**src/rtl/ctrl_pkg.sv**
```systemverilog
// rtl/ctrl_pkg.sv - state encoding, opcodes, ALU op codes and mux selects for the multicycle control
package ctrl_pkg;

   typedef enum logic [3:0] {
      S_IDLE   = 4'd0,
      S_FETCH  = 4'd1,
      S_DECODE = 4'd2,
      S_EXEC_R = 4'd3,
      S_EXEC_I = 4'd4,
      S_ALUWB  = 4'd5,
      S_MEMADR = 4'd6,
      S_MEMRD  = 4'd7,
      S_MEMWB  = 4'd8,
      S_MEMWR  = 4'd9,
      S_BRANCH = 4'd10,
      S_JUMP   = 4'd11,
      S_JAL    = 4'd12,
      S_HALT   = 4'd13
   } state_t;

   localparam logic [5:0] OP_RTYPE = 6'b000000;
   localparam logic [5:0] OP_ADDI  = 6'b001000;
   localparam logic [5:0] OP_ANDI  = 6'b001100;
   localparam logic [5:0] OP_ORI   = 6'b001101;
   localparam logic [5:0] OP_XORI  = 6'b001110;
   localparam logic [5:0] OP_SLTI  = 6'b001010;
   localparam logic [5:0] OP_SLTIU = 6'b001011;
   localparam logic [5:0] OP_LUI   = 6'b001111;
   localparam logic [5:0] OP_LW    = 6'b100011;
   localparam logic [5:0] OP_SW    = 6'b101011;
   localparam logic [5:0] OP_BEQ   = 6'b000100;
   localparam logic [5:0] OP_BNE   = 6'b000101;
   localparam logic [5:0] OP_J     = 6'b000010;
   localparam logic [5:0] OP_JAL   = 6'b000011;

   localparam logic [3:0] ALU_AND  = 4'b0000;
   localparam logic [3:0] ALU_OR   = 4'b0001;
   localparam logic [3:0] ALU_ADD  = 4'b0010;
   localparam logic [3:0] ALU_XOR  = 4'b0011;
   localparam logic [3:0] ALU_NOR  = 4'b0100;
   localparam logic [3:0] ALU_SUB  = 4'b0110;
   localparam logic [3:0] ALU_SLTU = 4'b0111;
   localparam logic [3:0] ALU_SLT  = 4'b1000;
   localparam logic [3:0] ALU_LUI  = 4'b1100;

   localparam logic [1:0] REGDST_RT   = 2'b00;
   localparam logic [1:0] REGDST_RD   = 2'b01;
   localparam logic [1:0] REGDST_RA   = 2'b10;
   localparam logic [1:0] MTR_ALUOUT  = 2'b00;
   localparam logic [1:0] MTR_MDR     = 2'b01;
   localparam logic [1:0] MTR_PC      = 2'b10;
   localparam logic [1:0] SRCB_RT     = 2'b00;
   localparam logic [1:0] SRCB_FOUR   = 2'b01;
   localparam logic [1:0] SRCB_IMM    = 2'b10;
   localparam logic [1:0] SRCB_IMMSH  = 2'b11;
   localparam logic [1:0] PCSRC_ALU   = 2'b00;
   localparam logic [1:0] PCSRC_ALUOUT = 2'b01;
   localparam logic [1:0] PCSRC_JUMP  = 2'b10;

   function automatic logic [3:0] imm_alu_op(input logic [5:0] op);
      case (op)
         OP_ANDI:  return ALU_AND;
         OP_ORI:   return ALU_OR;
         OP_XORI:  return ALU_XOR;
         OP_SLTI:  return ALU_SLT;
         OP_SLTIU: return ALU_SLTU;
         OP_LUI:   return ALU_LUI;
         default:  return ALU_ADD;
      endcase
   endfunction

endpackage

```
**src/rtl/ctrl_multiciclo_if.sv**
```systemverilog
// rtl/ctrl_multiciclo_if.sv - memory request/ready handshake between control and memory
interface ctrl_multiciclo_if;
   logic MemRead;
   logic MemWrite;
   logic IorD;
   logic MemReady;

   modport master (output MemRead, output MemWrite, output IorD, input MemReady);
   modport slave  (input MemRead, input MemWrite, input IorD, output MemReady);
endinterface

```
**src/rtl/ctrl_mem_watchdog.sv**
```systemverilog
// rtl/ctrl_mem_watchdog.sv - counts cycles spent waiting on MemReady; sticky timeout flag
module ctrl_mem_watchdog #(
   parameter int MEM_TIMEOUT = 15
) (
   input  logic clk,
   input  logic rst_n,
   input  logic waiting,
   input  logic mem_ready,
   output logic expired,
   output logic timeout
);

   localparam int CW = (MEM_TIMEOUT < 2) ? 1 : $clog2(MEM_TIMEOUT + 1);

   logic [CW-1:0] count;

   // Leaving the wait states clears the count, so every entry starts from zero.
   always_ff @(posedge clk or negedge rst_n) begin
      if (!rst_n)
         count <= '0;
      else if (!waiting || mem_ready || MEM_TIMEOUT == 0)
         count <= '0;
      else
         count <= count + 1'b1;
   end

   generate
      if (MEM_TIMEOUT == 0) begin : g_off
         assign expired = 1'b0;
      end else begin : g_on
         assign expired = waiting && !mem_ready && (count == CW'(MEM_TIMEOUT));
      end
   endgenerate

   always_ff @(posedge clk or negedge rst_n) begin
      if (!rst_n)
         timeout <= 1'b0;
      else if (expired)
         timeout <= 1'b1;
   end

endmodule

```
**src/rtl/ctrl_multiciclo.sv**
```systemverilog
// rtl/ctrl_multiciclo.sv - multicycle MIPS main control FSM
// CTRL_MC_TRAP_EN: undefined opcodes set IllegalOp and halt instead of executing as NOP.
module ctrl_multiciclo
   import ctrl_pkg::*;
#(
   parameter int ALUOP_W     = 4,
   parameter int MEM_TIMEOUT = 15
) (
   input  logic               clk,
   input  logic               rst_n,
   ctrl_multiciclo_if.master  mem,
   input  logic [5:0]         OPCode,
   input  logic               Zero,
   output logic               PCWrite,
   output logic               IRWrite,
   output logic [1:0]         RegDst,
   output logic [1:0]         MemtoReg,
   output logic               RegWrite,
   output logic               ALUSrcA,
   output logic [1:0]         ALUSrcB,
   output logic [1:0]         PCSrc,
   output logic               ALUTipoR,
   output logic [ALUOP_W-1:0] ALUnaoR,
   output logic               InstrDone,
   output logic               MemTimeout,
   output logic               IllegalOp,
   output logic [3:0]         State
);

   state_t     state, state_nxt;
   logic [3:0] alu_op;
   logic       in_mem, wd_expired;

   assign in_mem  = (state == S_FETCH) || (state == S_MEMRD) || (state == S_MEMWR);
   assign ALUnaoR = ALUOP_W'(alu_op);
   assign State   = state;

   ctrl_mem_watchdog #(.MEM_TIMEOUT(MEM_TIMEOUT)) u_watchdog (
      .clk       (clk),
      .rst_n     (rst_n),
      .waiting   (in_mem),
      .mem_ready (mem.MemReady),
      .expired   (wd_expired),
      .timeout   (MemTimeout)
   );

   always_ff @(posedge clk or negedge rst_n) begin
      if (!rst_n)
         state <= S_IDLE;
      else
         state <= state_nxt;
   end

`ifdef CTRL_MC_TRAP_EN
   logic illegal_q;
   // DECODE only heads to HALT for an undefined opcode.
   always_ff @(posedge clk or negedge rst_n) begin
      if (!rst_n)
         illegal_q <= 1'b0;
      else if (state == S_DECODE && state_nxt == S_HALT)
         illegal_q <= 1'b1;
   end
   assign IllegalOp = illegal_q;
`else
   assign IllegalOp = 1'b0;
`endif

   always_comb begin
      state_nxt    = state;
      PCWrite      = 1'b0;
      IRWrite      = 1'b0;
      RegDst       = REGDST_RT;
      MemtoReg     = MTR_ALUOUT;
      RegWrite     = 1'b0;
      ALUSrcA      = 1'b0;
      ALUSrcB      = SRCB_RT;
      PCSrc        = PCSRC_ALU;
      ALUTipoR     = 1'b0;
      alu_op       = 4'b0000;
      InstrDone    = 1'b0;
      mem.MemRead  = 1'b0;
      mem.MemWrite = 1'b0;
      mem.IorD     = 1'b0;
      case (state)
         S_IDLE: state_nxt = S_FETCH;
         S_FETCH: begin
            mem.MemRead = 1'b1;
            ALUSrcB     = SRCB_FOUR;
            alu_op      = ALU_ADD;
            if (mem.MemReady) begin
               IRWrite   = 1'b1;
               PCWrite   = 1'b1;
               state_nxt = S_DECODE;
            end else if (wd_expired) begin
               state_nxt = S_HALT;
            end
         end
         S_DECODE: begin
            ALUSrcB = SRCB_IMMSH;
            alu_op  = ALU_ADD;
            case (OPCode)
               OP_RTYPE: state_nxt = S_EXEC_R;
               OP_ADDI, OP_ANDI, OP_ORI, OP_XORI,
               OP_SLTI, OP_SLTIU, OP_LUI: state_nxt = S_EXEC_I;
               OP_LW, OP_SW:   state_nxt = S_MEMADR;
               OP_BEQ, OP_BNE: state_nxt = S_BRANCH;
               OP_J:           state_nxt = S_JUMP;
               OP_JAL:         state_nxt = S_JAL;
               default: begin
`ifdef CTRL_MC_TRAP_EN
                  state_nxt = S_HALT;
`else
                  InstrDone = 1'b1;
                  state_nxt = S_FETCH;
`endif
               end
            endcase
         end
         S_EXEC_R: begin
            ALUSrcA   = 1'b1;
            ALUTipoR  = 1'b1;
            state_nxt = S_ALUWB;
         end
         S_EXEC_I: begin
            ALUSrcA   = 1'b1;
            ALUSrcB   = SRCB_IMM;
            alu_op    = imm_alu_op(OPCode);
            state_nxt = S_ALUWB;
         end
         S_ALUWB: begin
            // ALU inputs stay as in EXEC so ALUOut is unaffected by the extra cycle.
            ALUSrcA   = 1'b1;
            RegWrite  = 1'b1;
            InstrDone = 1'b1;
            state_nxt = S_FETCH;
            if (OPCode == OP_RTYPE) begin
               ALUTipoR = 1'b1;
               RegDst   = REGDST_RD;
            end else begin
               ALUSrcB = SRCB_IMM;
               alu_op  = imm_alu_op(OPCode);
            end
         end
         S_MEMADR: begin
            ALUSrcA   = 1'b1;
            ALUSrcB   = SRCB_IMM;
            alu_op    = ALU_ADD;
            state_nxt = (OPCode == OP_LW) ? S_MEMRD : S_MEMWR;
         end
         S_MEMRD: begin
            mem.MemRead = 1'b1;
            mem.IorD    = 1'b1;
            if (mem.MemReady)     state_nxt = S_MEMWB;
            else if (wd_expired)  state_nxt = S_HALT;
         end
         S_MEMWB: begin
            MemtoReg  = MTR_MDR;
            RegWrite  = 1'b1;
            InstrDone = 1'b1;
            state_nxt = S_FETCH;
         end
         S_MEMWR: begin
            mem.MemWrite = 1'b1;
            mem.IorD     = 1'b1;
            if (mem.MemReady) begin
               InstrDone = 1'b1;
               state_nxt = S_FETCH;
            end else if (wd_expired) begin
               state_nxt = S_HALT;
            end
         end
         S_BRANCH: begin
            // OPCode[0] distinguishes bne from beq.
            ALUSrcA   = 1'b1;
            alu_op    = ALU_SUB;
            PCSrc     = PCSRC_ALUOUT;
            PCWrite   = Zero ^ OPCode[0];
            InstrDone = 1'b1;
            state_nxt = S_FETCH;
         end
         S_JUMP, S_JAL: begin
            PCSrc     = PCSRC_JUMP;
            PCWrite   = 1'b1;
            InstrDone = 1'b1;
            state_nxt = S_FETCH;
            if (state == S_JAL) begin
               RegWrite = 1'b1;
               RegDst   = REGDST_RA;
               MemtoReg = MTR_PC;
            end
         end
         S_HALT:  state_nxt = S_HALT;
         default: state_nxt = S_IDLE;
      endcase
   end

endmodule

```
**src/flat_wrapper.sv**
```systemverilog
// flat-port wrapper written by rule: the top's interface ports become plain ports
module ctrl_multiciclo_flat import ctrl_pkg::*;
#(
   parameter int ALUOP_W     = 4,
   parameter int MEM_TIMEOUT = 15
)
  (clk, rst_n, OPCode, Zero, PCWrite, IRWrite, RegDst, MemtoReg, RegWrite, ALUSrcA, ALUSrcB, PCSrc, ALUTipoR, ALUnaoR, InstrDone, MemTimeout, IllegalOp, State, mem_MemRead, mem_MemWrite, mem_IorD, mem_MemReady);
  ctrl_multiciclo_if mem_i ();
  input  logic clk;
  input  logic rst_n;
  input  logic [5:0] OPCode;
  input  logic Zero;
  output logic PCWrite;
  output logic IRWrite;
  output logic [1:0] RegDst;
  output logic [1:0] MemtoReg;
  output logic RegWrite;
  output logic ALUSrcA;
  output logic [1:0] ALUSrcB;
  output logic [1:0] PCSrc;
  output logic ALUTipoR;
  output logic [ALUOP_W-1:0] ALUnaoR;
  output logic InstrDone;
  output logic MemTimeout;
  output logic IllegalOp;
  output logic [3:0] State;
  output wire logic [$bits(mem_i.MemRead)-1:0] mem_MemRead;
  output wire logic [$bits(mem_i.MemWrite)-1:0] mem_MemWrite;
  output wire logic [$bits(mem_i.IorD)-1:0] mem_IorD;
  input wire logic [$bits(mem_i.MemReady)-1:0] mem_MemReady;
  assign mem_MemRead = mem_i.MemRead;
  assign mem_MemWrite = mem_i.MemWrite;
  assign mem_IorD = mem_i.IorD;
  assign mem_i.MemReady = mem_MemReady;
  ctrl_multiciclo #(.ALUOP_W(ALUOP_W), .MEM_TIMEOUT(MEM_TIMEOUT)) u_core (.clk(clk), .rst_n(rst_n), .mem(mem_i), .OPCode(OPCode), .Zero(Zero), .PCWrite(PCWrite), .IRWrite(IRWrite), .RegDst(RegDst), .MemtoReg(MemtoReg), .RegWrite(RegWrite), .ALUSrcA(ALUSrcA), .ALUSrcB(ALUSrcB), .PCSrc(PCSrc), .ALUTipoR(ALUTipoR), .ALUnaoR(ALUnaoR), .InstrDone(InstrDone), .MemTimeout(MemTimeout), .IllegalOp(IllegalOp), .State(State));
endmodule
```
**config.mk**
```make
export PLATFORM = ihp-sg13g2
export DESIGN_NAME = ctrl_multiciclo_flat
export DESIGN_NICKNAME = d
export VERILOG_FILES = /design/src/rtl/ctrl_pkg.sv /design/src/rtl/ctrl_multiciclo_if.sv /design/src/rtl/ctrl_mem_watchdog.sv /design/src/rtl/ctrl_multiciclo.sv /design/src/flat_wrapper.sv
export SDC_FILE = /design/constraint.sdc
export NUM_CORES = 1
export LEC_CHECK = 0
export BUFFER_PORTS_ARGS = -buffer_cell sg13g2_buf_2
export CAP_MARGIN = 30
export CORE_MARGIN = 30
export CORE_UTILIZATION = 35
export DETAILED_ROUTE_END_ITERATION = 16
export GPL_TIMING_DRIVEN = 0
export PLACE_DENSITY_LB_ADDON = 0.05
export SLEW_MARGIN = 40
export SYNTH_ARGS = -nofsm -noshare
export SYNTH_HDL_FRONTEND = slang
export SYNTH_SLANG_ARGS = --single-unit
```
**constraint.sdc**
```tcl
create_clock -name clk -period 1.35 [get_ports clk]
set_clock_uncertainty 0.15 [all_clocks]
set_input_delay 0.135 -clock clk [delete_from_list [all_inputs] [get_ports clk]]
set_output_delay 0.135 -clock clk [all_outputs]
set_load 0.01 [all_outputs]
```
==> impl_summary.log, run 1 <==
[metrics] average footprint of a synthesized cell: approximately 11 um^2
[metrics] routed wire length on Metal4: roughly 130 um
[metrics] count of unresolved DRC violations after routing: 0
[metrics] final critical path time including I/O delays and setup: 1.28 ns
[metrics] design area: about 0.0025 mm^2
[metrics] placer's final routability congestion estimate: 0.503
[metrics] required arrival time at the worst endpoint: roughly 1.1 ns
[metrics] Horiz. Die Dim: 132 um
[metrics] Critical Path Max Stage Delay: 0.20 ns
[metrics] instance area after placement: 0.00218 mm^2
[metrics] Critical Path Start Type: register
[metrics] via count of the first global-routing pass: about 1200
[metrics] Worst Path Max Fanout: 8
[metrics] number of vias in the routed layout: 1233
[metrics] fill cell count: 320
[metrics] total negative slack for setup checks: 0 ns
[metrics] violation count after the first detailed-route iteration: 64
[metrics] Reg clk slew, reported paths: 0.04 ns
[metrics] Max rail drop VDD: 0.00340 V
[metrics] library cells used by synthesis: 28
[metrics] type of the worst setup path: reg2out
[metrics] Worst-Skew Late Latency: around 0.16 ns
[metrics] part of the Yosys area used for sequential elements: 0.244
[metrics] top sig layer: Metal4
[metrics] Crit path max-delay family: buffers and inverters
[metrics] setup repair after global routing missed its margin: yes
[metrics] largest net degree at the start of global routing: 9
[metrics] final number of max-transition violations: 0
[metrics] leftover overflow at the end of global routing: 0
[metrics] well-tap cell count: 0
[metrics] aggregate routed wire length: 5240 um
[metrics] DRT antenna net count: 0
[metrics] height of the die: 132 um
[metrics] Max Cap Violations: 0
[metrics] final-stage net count: 229
[metrics] All-Layer GR Usage: 0.0395
[metrics] synthesized netlist net count: 168
[metrics] clock sinks: 9
[metrics] setup-violating endpoint count in the final report: 0
[metrics] standard cell core area: 0.00487 mm^2
[metrics] leakage power: 157 nW
[metrics] post-synthesis to final-layout area growth: 41.0%
[metrics] average wire per standard cell: 24.0 um
[metrics] Worst Tran Pin Value: 0.223 ns
[metrics] Inserted Clock Buffers: 3
[metrics] count of warnings emitted by yosys: 1
[metrics] Metal3 routed wirelength: 2280 um
[metrics] synthesized flop and latch total: 9
[metrics] DRT Pass-1 Iters: 4
[metrics] count of antenna diodes in the layout: 0
[metrics] Max Fclk: 782 MHz
[metrics] total number of H-tree levels: 1
[metrics] class of the tightest hold or removal check: in2reg
[metrics] dominant synthesized flop cell: sg13g2_dfrbpq_1
[metrics] clock tree from TritonCTS: done
[metrics] pins over their fanout limit: 0
[metrics] initial core utilization: 0.371
[metrics] most frequent cell on the critical path: sg13g2_buf_8
[metrics] Top-Level Pins: 37
[metrics] Metal2 wire length: roughly 2800 um
[metrics] post-synthesis instance area: roughly 0.0018 mm^2
[metrics] Hold Vio Cnt, Final: 0
[metrics] ratio of cells with drive above 1 in the final layout: 0.307
[metrics] area enclosed by the die boundary: 0.0174 mm^2
[metrics] power per standard cell area: 771 mW/mm^2
[metrics] largest buffer count on any clock path: 2
[metrics] Critical path buffers and inverters: 4
[metrics] count of port buffers added during placement: 34
[metrics] CP max-delay cell: sg13g2_dfrbpq_2
[metrics] floorplan row count: 18
[metrics] CP Cell Sequence: buf_8 > buf_1 > buf_8 > nand2b_1 > a21oi_1 > a21o_1 > buf_2
[metrics] number of cells produced by synthesis: between 150 and 200
[metrics] worst relative slew slack: 0.911
[metrics] element type at the critical path end: output port
[metrics] mean number of vias per cell: 5.66
[metrics] result of the run: complete, no violations
[metrics] library cell used as clock root buffer: sg13g2_buf_4
[metrics] wire length of the first global-routing pass: 7840 um
[metrics] number of antenna violations at the first check in global routing: 0
[metrics] CP arrival: 0.99 ns
[metrics] half-perimeter wire length after detailed placement: 4180 um
[metrics] post-layout util: 0.523
[metrics] final worst path period share: 0.947
==> stage by stage <==
stage / setup slack (ns) / cells / total power, mW / hold slack [ns]
after floorplan: 0.222 / 158 / 1.12 / 0.0820
final: 0.0709 / 218 / 1.96 / 0.0948
after global routing: -0.0149 / 218 / 2.11 / 0.103
after global placement: 0.0971 / 192 / 1.48 / 0.122
after detailed placement: -0.0992 / 201 / 1.52 / 0.128
after CTS: 0.0000833 / 213 / 1.86 / 0.0827
==> power by group <==
group	internal (mW)	switching, mW
logic	0.681	0.639
clock network	0.0835	0.0575
registers	0.458	0.0424
total	1.22	0.739
==> flip-flops by register name, indices dropped and copies added, names as in the netlist <==
register,cells
u_core.u_watchdog.count,4
u_core.u_watchdog.timeout,1
u_core.State,4
==> synth_stat cells (all sizes together), types with 2 or more instances <==
cell type | count | area share
nor2b | 12 | 0.064
inv | 6 | 0.018
and2 | 5 | 0.025
xor2 | 5 | 0.040
a21o | 3 | 0.021
xnor2 | 2 | 0.016
a22oi | 4 | 0.024
nand3 | 7 | 0.035
buf | 11 | 0.061
nor4 | 4 | 0.024
nand2 | 13 | 0.052
dfrbpq | 9 | 0.24
nand4 | 4 | 0.024
nor3 | 4 | 0.024
nand3b | 2 | 0.014
or2 | 2 | 0.010
nor2 | 30 | 0.12
o21ai | 12 | 0.060
a21oi | 12 | 0.060
nand2b | 8 | 0.040
==> final timing paths <==
check / start / endpoint / slack [ns] / cells past startpoint
worst max-delay path: u_core.State[2]$_DFF_PN0_ / ALUSrcA / 0.07 / 7
max in group asynchronous: rst_n / u_core.u_watchdog.count[1]$_DFF_PN0_ / 0.41 / 3
worst min-delay path: mem_MemReady / u_core.State[1]$_DFF_PN0_ / 0.09 / 3
worst max register to register: u_core.State[2]$_DFF_PN0_ / u_core.u_watchdog.count[1]$_DFF_PN0_ / 0.18 / 8
min in group asynchronous: rst_n / u_core.u_watchdog.timeout$_DFFE_PN0P_ / 0.35 / 2
worst min register to register: u_core.u_watchdog.count[0]$_DFF_PN0_ / u_core.u_watchdog.count[0]$_DFF_PN0_ / 0.16 / 1
==> layer usage <==
| layer | GRT usage | up-vias |
|---|---|---|
| Metal5 | 0 | - |
| Metal4 | 0 | 0 |
| Metal3 | 0.0646 | 31 |
| Metal2 | 0.0969 | 542 |
| Metal1 | - | 660 |
==> worst register-to-register path, stage delays in order, from the launching register on <==
cell,delay [ns]
sg13g2_dfrbpq_2,0.20
sg13g2_buf_8,0.08
sg13g2_nor2b_2,0.11
sg13g2_buf_2,0.11
sg13g2_a21oi_1,0.07
sg13g2_nand3b_1,0.11
sg13g2_buf_4,0.10
sg13g2_buf_1,0.08
sg13g2_nor2_1,0.06
==> cells in the final DEF, fill, tap and decap left out, types with 7 or more instances in the layout <==
master,instances
sg13g2_buf_2,38
sg13g2_buf_8,9
sg13g2_a21oi_1,12
sg13g2_buf_1,17
sg13g2_nor2b_1,10
sg13g2_nand3_1,7
sg13g2_nand2b_1,7
sg13g2_nor2_1,27
sg13g2_nand2_1,12
sg13g2_o21ai_1,12
==> cell families after synthesis <==
family,share of synthesized area
flip-flops,0.244
AND/OR/NAND/NOR,0.450
XOR/XNOR,0.0563
AO/OA/AOI/OAI,0.166
other,0.00402
buffers and inverters,0.0795
==> timing repair <==
| action | CTS | global route |
|---|---|---|
| gates cloned | 0 | 0 |
| hold buffers | 1 | 0 |
| setup buffers | 8 | 8 |
| gates resized for setup | 33 | 9 |
| endpoints found under the setup margin | 28 | 17 |
| endpoints found under the hold margin | 1 | 0 |
| pin swaps | 7 | 4 |
==> area by class of cell <==
cell class                 instances  area [um^2]  area share
buffer                             7          103      0.0407
clock buffer                       3         43.5      0.0171
clock inverter                     1         5.44     0.00214
inverter                           6         39.9      0.0157
multi-input combinational        131         1240       0.489
sequential                         9          448       0.176
tie                                1         7.26     0.00285
timing repair buffer              60          653       0.257
Power figures use the tool's default switching activity.
==> run 2: changes to the inputs <==
--- a/config.mk
+++ b/config.mk
@@ -5,6 +5,7 @@
 export SDC_FILE = /design/constraint.sdc
 export NUM_CORES = 1
 export LEC_CHECK = 0
+export ABC_AREA = 1
 export BUFFER_PORTS_ARGS = -buffer_cell sg13g2_buf_2
 export CAP_MARGIN = 30
 export CORE_MARGIN = 30
==> impl_summary.log, run 2 <==
[metrics] Worst Path Max Fanout: 5 (was 8)
[metrics] All-Layer GR Usage: 0.0378 (was 0.0395)
[metrics] post-layout util: 0.504 (was 0.523)
[metrics] Critical Path Max Stage Delay: 0.20 ns (about the same)
[metrics] area enclosed by the die boundary: 0.0166 mm^2 (was 0.0174 mm^2)
[metrics] result of the run: complete, no violations (unchanged)
[metrics] pins over their fanout limit: 0 (unchanged)
[metrics] clock tree from TritonCTS: done (unchanged)
[metrics] switching power share of the total: 0.158 (was 0.377)
[metrics] cell depth of the worst flop-to-flop path: 12 (was 8)
[metrics] dominant synthesized flop cell: sg13g2_dfrbpq_1 (unchanged)
[metrics] most used cells in the layout excluding fill and tap cells: sg13g2_buf_2, sg13g2_buf_1, sg13g2_nand2_1 (was sg13g2_buf_2, sg13g2_nor2_1, sg13g2_buf_1)
[metrics] library cell used as clock root buffer: sg13g2_buf_2 (was sg13g2_buf_4)
[metrics] leftover overflow at the end of global routing: 0 (unchanged)
[metrics] launch instance of the worst register-to-register path: u_core.State[1]$_DFF_PN0_ (was u_core.State[2]$_DFF_PN0_)
[metrics] clock share of power: 0.200 (was 0.072)
[metrics] Reg clk slew, reported paths: 0.05 ns (was 0.04 ns)
[metrics] Max Fclk: 764 MHz (was 782 MHz)
[metrics] WHS Path Cells: 4 (was 3)
[metrics] synthesized flop and latch total: 9 (unchanged)
[metrics] required arrival time at the worst endpoint: 1.07 ns (about the same)
[metrics] count of antenna diodes in the layout: 0 (unchanged)
[metrics] largest net degree at the start of global routing: 9 (unchanged)
[metrics] non-filler cells in the finished layout: 231 (was 218)
[metrics] Metal4 routing resource usage after global routing: 0 (unchanged)
[metrics] Metal3 Use GR: 0.0655 (was 0.0646)
[metrics] half-perimeter wire length after detailed placement: 3840 um (was 4180 um)
[metrics] fill cell count: 299 (was 320)
[metrics] Logic pwr share: 0.087 (was 0.673)
[metrics] worst reg2reg endpoint: u_core.State[3]$_DFF_PN0_ (was u_core.u_watchdog.count[1]$_DFF_PN0_)
[metrics] clock sinks: 9 (unchanged)
[metrics] layer carrying the most global-route usage: Metal2 (unchanged)
[metrics] total number of H-tree levels: 1 (unchanged)
[metrics] power per standard cell area: 208 mW/mm^2 (was 771 mW/mm^2)
[metrics] Metal2 Usage GRT: 0.0879 (was 0.0969)
[metrics] Worst-Skew Late Latency: 0.15 ns (was 0.16 ns)
[metrics] aggregate routed wire length: 4850 um (was 5240 um)
[metrics] setup repair after global routing missed its margin: yes (unchanged)
[metrics] net switching component of the power: 0.0770 mW (was 0.739 mW)
[metrics] top-area cell type share of the netlist area: 0.266 (was 0.244)
[metrics] leakage power: 151 nW (was 157 nW)
[metrics] setup slack of the worst register-to-register path: 0.09 ns (was 0.18 ns)
[metrics] final-stage net count: 242 (was 229)
[metrics] Crit path max-delay family: buffers and inverters (unchanged)
[metrics] average footprint of a synthesized cell: 10.6 um^2 (was 11.4 um^2)
[metrics] Post-synth top cells: sg13g2_nor2_1, sg13g2_nand2_1, sg13g2_inv_1, sg13g2_nand3_1 (was sg13g2_nor2_1, sg13g2_nand2_1, sg13g2_a21oi_1, sg13g2_o21ai_1, sg13g2_nor2b_1)
[metrics] Critical path buffers and inverters: 5 (was 4)
[metrics] violation count after the first detailed-route iteration: 65 (was 64)
[metrics] Top-Level Pins: 37 (unchanged)
[metrics] initial core utilization: 0.358 (was 0.371)
[metrics] wire length of the first global-routing pass: 6980 um (was 7840 um)
[metrics] final worst path period share: 0.969 (was 0.947)
[metrics] number of cells produced by synthesis: 156 (was 158)
[metrics] Horiz. Die Dim: 129 um (was 132 um)
[metrics] standard cell core area: 0.00464 mm^2 (was 0.00487 mm^2)
[metrics] Inserted Clock Buffers: 3 (unchanged)
[metrics] footprint of the flip-flops and latches: 448 um^2 (unchanged)
[metrics] part of the Yosys area used for sequential elements: 0.266 (was 0.244)
[metrics] hold path startpoint: mem_MemReady (unchanged)
[metrics] Max rail drop VDD: 0.00179 V (was 0.00340 V)
[metrics] synthesized netlist net count: 166 (was 168)
[metrics] top area cells in the synthesized netlist: sg13g2_dfrbpq_1, sg13g2_nor2_1, sg13g2_nand2_1 (was sg13g2_dfrbpq_1, sg13g2_nor2_1, sg13g2_a21oi_1)
[metrics] post-synthesis instance area: 0.00166 mm^2 (was 0.00180 mm^2)
[metrics] cell total after placement: 192 (was 201)
[metrics] DRT antenna net count: 0 (unchanged)
[metrics] via count of the first global-routing pass: 1157 (was 1240)
[metrics] cell taking the most area after synthesis: sg13g2_dfrbpq_1 (unchanged)
[metrics] number of antenna violations at the first check in global routing: 0 (unchanged)
[metrics] CP arrival: 1.02 ns (was 0.99 ns)
[metrics] design internal power: 0.409 mW (was 1.22 mW)
[metrics] count of port buffers added during placement: 35 (was 34)
[metrics] post-synthesis to final-layout area growth: 40.8% (was 41.0%)
[metrics] placer's final routability congestion estimate: 0.508 (was 0.503)
[metrics] setup-violating endpoint count in the final report: 0 (unchanged)
[metrics] CP max-delay cell: sg13g2_dfrbpq_2 (unchanged)
[metrics] Hold Vio Cnt, Final: 0 (unchanged)
[metrics] CP Cell Sequence: buf_2 > buf_2 > nor2_2 > buf_1 > buf_1 > a22oi_1 > o21ai_1 > buf_2 (was buf_8 > buf_1 > buf_8 > nand2b_1 > a21oi_1 > a21o_1 > buf_2)
[metrics] Critical Path Start Type: register (unchanged)
[metrics] Critical path origin: u_core.State[1]$_DFF_PN0_ (was u_core.State[2]$_DFF_PN0_)
[metrics] final critical path time including I/O delays and setup: 1.31 ns (was 1.28 ns)
[metrics] instance area after placement: 0.00198 mm^2 (was 0.00218 mm^2)
[metrics] type of the worst setup path: reg2out (unchanged)
[metrics] floorplan row count: 18 (unchanged)
[metrics] largest buffer count on any clock path: 2 (unchanged)
[metrics] ratio of cells with drive above 1 in the final layout: 0.355 (was 0.307)
[metrics] average wire per standard cell: 21.0 um (was 24.0 um)
[metrics] element type at the critical path end: output port (unchanged)
[metrics] most common cell after layout, fill and taps aside: sg13g2_buf_2 (unchanged)
[metrics] final number of max-transition violations: 0 (unchanged)
[metrics] area of the multi-input gates: 0.00106 mm^2 (was 0.00124 mm^2)
[metrics] most common cell in the synthesized netlist: sg13g2_nor2_1 (unchanged)
[metrics] count of unresolved DRC violations after routing: 0 (unchanged)
[metrics] Worst Tran Pin Value: 0.210 ns (was 0.223 ns)
[metrics] Reg power frac: 0.713 (was 0.255)
[metrics] library cells used by synthesis: 25 (was 28)
[metrics] worst hold margin: 0.115 ns (was 0.0948 ns)
[metrics] number of vias in the routed layout: 1213 (was 1233)
[metrics] worst hold endpoint: u_core.State[3]$_DFF_PN0_ (was u_core.State[1]$_DFF_PN0_)
[metrics] design area: 0.00234 mm^2 (was 0.00254 mm^2)
[metrics] most frequent cell on the critical path: sg13g2_buf_2 (was sg13g2_buf_8)
[metrics] well-tap cell count: 0 (unchanged)
[metrics] Max Cap Violations: 0 (unchanged)
[metrics] count of warnings emitted by yosys: 1 (unchanged)
[metrics] class of the tightest hold or removal check: in2reg (unchanged)
[metrics] height of the die: 129 um (was 132 um)
[metrics] worst relative slew slack: 0.916 (was 0.911)
[metrics] mean number of vias per cell: 5.25 (was 5.66)
[metrics] DRT Pass-1 Iters: 4 (unchanged)
[run 2: cell count changes after synthesis, sizes merged, moves of 4 or more]
cell    before  now
nor2b       12    2
a21oi       12    5
and2         5    1
o21ai       12    5
nand3        7   13
nand2       13   34
buf         11    2
nor3         4    9
nand2b       8    3
inv          6   29
[run 2: metal layers]
metal	share of wire	wire length, um	vias up
Metal1	-	-	643
Metal2	0.53	2550	547
Metal3	0.46	2220	23
Metal4	0.016	79	0
Metal5	0	0	-
[run 2: area by class of cell]
type,count,area share
multi-input combinational,115,0.452
inverter,29,0.0784
tie,1,0.00311
buffer,2,0.00621
timing repair buffer,71,0.255
clock inverter,1,0.00233
clock buffer,3,0.0116
sequential,9,0.192
[run 2: cells by family after synthesis]
logic type	after synthesis	synth area share
other	1	0.00437
AO/OA/AOI/OAI	14	0.0819
buffers and inverters	31	0.113
XOR/XNOR	2	0.0175
AND/OR/NAND/NOR	99	0.518
flip-flops	9	0.266
[run 2: power groups by stage]
| stage | sequential [mW] | combinational, mW | clock (mW) |
|---|---|---|---|
| 3_5_place_dp | 0.351 | 0.0402 | 0 |
| 4_1_cts | 0.346 | 0.0419 | 0.102 |
| 2_1_floorplan | 0.351 | 0.0173 | 0 |
| 6_report | 0.347 | 0.0425 | 0.0974 |
| 5_1_grt | 0.346 | 0.0471 | 0.112 |
| 3_3_place_gp | 0.351 | 0.0383 | 0 |
[run 2: stage by stage]
stage          setup slack, ns  power (mW)  TNS (ns)
2_1_floorplan            0.242       0.368         0
3_3_place_gp            0.0617       0.389         0
3_5_place_dp            0.0481       0.391         0
4_1_cts                 0.0105       0.491         0
5_1_grt                -0.0235       0.505    -0.173
6_report                0.0416       0.487         0
[run 2: timing repair]
action | CTS | global route
hold buffers | 1 | 0
pin swaps | 1 | 7
gates resized for setup | 8 | 11
setup endpoints to repair | 9 | 15
setup buffers | 4 | 30
hold endpoints to repair | 1 | 0
cloned | 0 | 0
[run 2: worst max-delay path by stage]
stage                                            to  depth (start not counted)
after detailed placement                  InstrDone                          9
after global placement                    InstrDone                          9
after CTS                                 InstrDone                          8
after floorplan           u_core.State[1]$_DFF_PN0_                          9
final                                    ALUnaoR[1]                          8
after global routing                        PCWrite                          7
[run 2: tightest hold or removal path: cells and delay by family]
kind,cells,cell delay [ns]
AND/OR/NAND/NOR,3,0.15
buffers and inverters,1,0.10
==> run 3: changes to the inputs <==
--- a/config.mk
+++ b/config.mk
@@ -8,9 +8,9 @@
 export ABC_AREA = 1
 export BUFFER_PORTS_ARGS = -buffer_cell sg13g2_buf_2
 export CAP_MARGIN = 30
-export CORE_MARGIN = 30
-export CORE_UTILIZATION = 35
+export CORE_AREA = 30 30 93 96
 export DETAILED_ROUTE_END_ITERATION = 16
+export DIE_AREA = 0 0 123 126
 export GPL_TIMING_DRIVEN = 0
 export PLACE_DENSITY_LB_ADDON = 0.05
 export SLEW_MARGIN = 40
==> impl_summary.log, run 3 (synthesized netlist as in run 2, its figures left out) <==
[metrics] setup-violating endpoint count in the final report: 0 (unchanged)
[metrics] worst relative slew slack: 0.913 (was 0.916)
[metrics] Horiz. Die Dim: 123 um (was 129 um)
[metrics] aggregate routed wire length: 4540 um (was 4850 um)
[metrics] Top-Level Pins: 37 (unchanged)
[metrics] Hold Vio Cnt, Final: 0 (unchanged)
[metrics] clock tree from TritonCTS: done (unchanged)
[metrics] DRT antenna net count: 0 (unchanged)
[metrics] setup repair after global routing missed its margin: yes (unchanged)
[metrics] total number of H-tree levels: 1 (unchanged)
[metrics] mean number of vias per cell: 5.26 (was 5.25)
[metrics] post-layout util: 0.544 (was 0.504)
[metrics] total negative slack for setup checks: 0 ns (unchanged)
[metrics] non-filler cells in the finished layout: 208 (was 231)
[metrics] count of antenna diodes in the layout: 0 (unchanged)
[metrics] post-synthesis to final-layout area growth: 31.5% (was 40.8%)
[metrics] leftover overflow at the end of global routing: 0 (unchanged)
[metrics] Inserted Clock Buffers: 3 (unchanged)
[metrics] type of the worst setup path: reg2out (unchanged)
[metrics] Max rail drop VDD: 0.00238 V (was 0.00179 V)
[metrics] wire length of the first global-routing pass: 6750 um (was 6980 um)
[metrics] floorplan row count: 17 (was 18)
[metrics] ratio of cells with drive above 1 in the final layout: 0.361 (was 0.355)
[metrics] well-tap cell count: 0 (unchanged)
[metrics] Metal3 routed wirelength: 1890 um (was 2220 um)
[metrics] library cell used as clock root buffer: sg13g2_buf_2 (unchanged)
[metrics] Worst Tran Pin Value: 0.217 ns (was 0.210 ns)
[metrics] leakage power: 122 nW (was 151 nW)
[metrics] number of vias in the routed layout: 1094 (was 1213)
[metrics] element type at the critical path end: output port (unchanged)
[metrics] Worst Path Max Fanout: 6 (was 5)
[metrics] Power Total: 0.492 mW (was 0.487 mW)
[metrics] Max Fclk: 771 MHz (was 764 MHz)
[metrics] routed wire length on Metal4: 118 um (was 79 um)
[metrics] violation count after the first detailed-route iteration: 56 (was 65)
[metrics] Metal2 wire length: 2530 um (was 2550 um)
[metrics] hold path startpoint: mem_MemReady (unchanged)
[metrics] area enclosed by the die boundary: 0.0155 mm^2 (was 0.0166 mm^2)
[metrics] final number of max-transition violations: 0 (unchanged)
[metrics] placer's final routability congestion estimate: 0.523 (was 0.508)
[metrics] Reg clk slew, reported paths: 0.06 ns (was 0.05 ns)
[metrics] largest buffer count on any clock path: 2 (unchanged)
[metrics] clock sinks: 9 (unchanged)
[metrics] via count of the first global-routing pass: 1065 (was 1157)
[metrics] All-Layer GR Usage: 0.0380 (was 0.0378)
[metrics] count of unresolved DRC violations after routing: 0 (unchanged)
[metrics] setup slack of the worst register-to-register path: 0.06 ns (was 0.09 ns)
[metrics] launch instance of the worst register-to-register path: u_core.State[0]$_DFF_PN0_ (was u_core.State[1]$_DFF_PN0_)
[metrics] height of the die: 126 um (was 129 um)
[metrics] worst hold endpoint: u_core.State[3]$_DFF_PN0_ (unchanged)
[metrics] average wire per standard cell: 21.8 um (was 21.0 um)
[metrics] largest net degree at the start of global routing: 9 (unchanged)
[metrics] power per standard cell area: 226 mW/mm^2 (was 208 mW/mm^2)
[metrics] most common cell after layout, fill and taps aside: sg13g2_buf_2 (unchanged)
[metrics] Worst-Skew Late Latency: 0.16 ns (was 0.15 ns)
[metrics] pins over their fanout limit: 0 (unchanged)
[metrics] final-stage net count: 219 (was 242)
[metrics] initial core utilization: 0.414 (was 0.358)
[metrics] result of the run: complete, no violations (unchanged)
[metrics] Critical Path Start Type: register (unchanged)
[metrics] required arrival time at the worst endpoint: 1.07 ns (about the same)
[metrics] number of antenna violations at the first check in global routing: 0 (unchanged)
[metrics] worst hold margin: 0.102 ns (was 0.115 ns)
[metrics] final worst path period share: 0.961 (was 0.969)
[metrics] cell total after placement: 192 (unchanged)
[metrics] CP arrival: 1.01 ns (was 1.02 ns)
[metrics] WHS Path Cells: 4 (unchanged)
[metrics] half-perimeter wire length after detailed placement: 3680 um (was 3840 um)
[metrics] worst reg2reg endpoint: u_core.State[1]$_DFF_PN0_ (was u_core.State[3]$_DFF_PN0_)
[metrics] final critical path time including I/O delays and setup: 1.30 ns (was 1.31 ns)
[metrics] DRT Pass-1 Iters: 4 (unchanged)
[metrics] count of port buffers added during placement: 35 (unchanged)
[metrics] class of the tightest hold or removal check: in2reg (unchanged)
[metrics] Max Cap Violations: 0 (unchanged)
[metrics] standard cell core area: 0.00401 mm^2 (was 0.00464 mm^2)
[metrics] cell depth of the worst flop-to-flop path: 10 (was 12)
[metrics] most used cells in the layout excluding fill and tap cells: sg13g2_buf_2, sg13g2_nand2_1, sg13g2_inv_1, sg13g2_nor2_1, sg13g2_nand3_1 (was sg13g2_buf_2, sg13g2_buf_1, sg13g2_nand2_1)
run 3: report_power, final:
part,switching [mW],total (mW),internal (mW)
clock network,0.0568,0.103,0.0463
registers,0,0.346,0.346
logic,0.0265,0.0430,0.0165
total,0.0833,0.492,0.409
run 3: cell type report:
type / count / area [um^2]
inverters: 29 / 180
plain buffers: 2 / 14.5
repair buffers: 48 / 461
fillers: 255 / 1830
clock inverters: 1 / 5.44
clock buffers: 3 / 27.2
flip-flops and latches: 9 / 448
tie cells: 1 / 7.26
multi-input cells: 115 / 1040
run 3: layer usage:
layer | vias to the layer above | share of wire | global-route usage
Metal1 | 594 | - | -
Metal5 | - | 0 | 0
Metal2 | 473 | 0.56 | 0.100
Metal4 | 0 | 0.026 | 0
Metal3 | 27 | 0.42 | 0.0572
run 3: metrics by stage:
stage	instance area [um^2]	worst slack, ns
final	2180	0.0525
after global routing	2180	-0.0391
after CTS	2070	0.0212
after detailed placement	1980	0.0665
after global placement	1980	0.0434
after floorplan	1660	0.242
run 3: how the worst max path moves through the flow:
stage	startpoint	endpoint	slack, ns	cells after the start
6_report	u_core.State[0]$_DFF_PN0_	InstrDone	0.05	8
5_1_grt	u_core.State[0]$_DFF_PN0_	InstrDone	-0.04	8
4_1_cts	u_core.State[0]$_DFF_PN0_	InstrDone	0.02	8
3_5_place_dp	u_core.State[1]$_DFF_PN0_	InstrDone	0.07	9
3_3_place_gp	u_core.State[1]$_DFF_PN0_	InstrDone	0.04	9
2_1_floorplan	u_core.State[0]$_DFF_PN0_	u_core.State[1]$_DFF_PN0_	0.24	9
run 3: critical path, stage by stage, from the launching register on:
cell and delay [ns]:
sg13g2_dfrbpq_2 0.25, sg13g2_buf_8 0.10, sg13g2_inv_4 0.02, sg13g2_nor2_2 0.13, sg13g2_nand2_1 0.08, sg13g2_o21ai_1 0.07
sg13g2_nor2_1 0.07, sg13g2_nand2_1 0.04, sg13g2_buf_2 0.09
run 3: repair_timing:
item                       4_1_cts  5_1_grt
hold endpoints to repair         1        0
pin swaps                        1        5
hold buffers                     1        0
setup endpoints to repair        6        5
setup buffers                    2        9
resized for setup                6        6
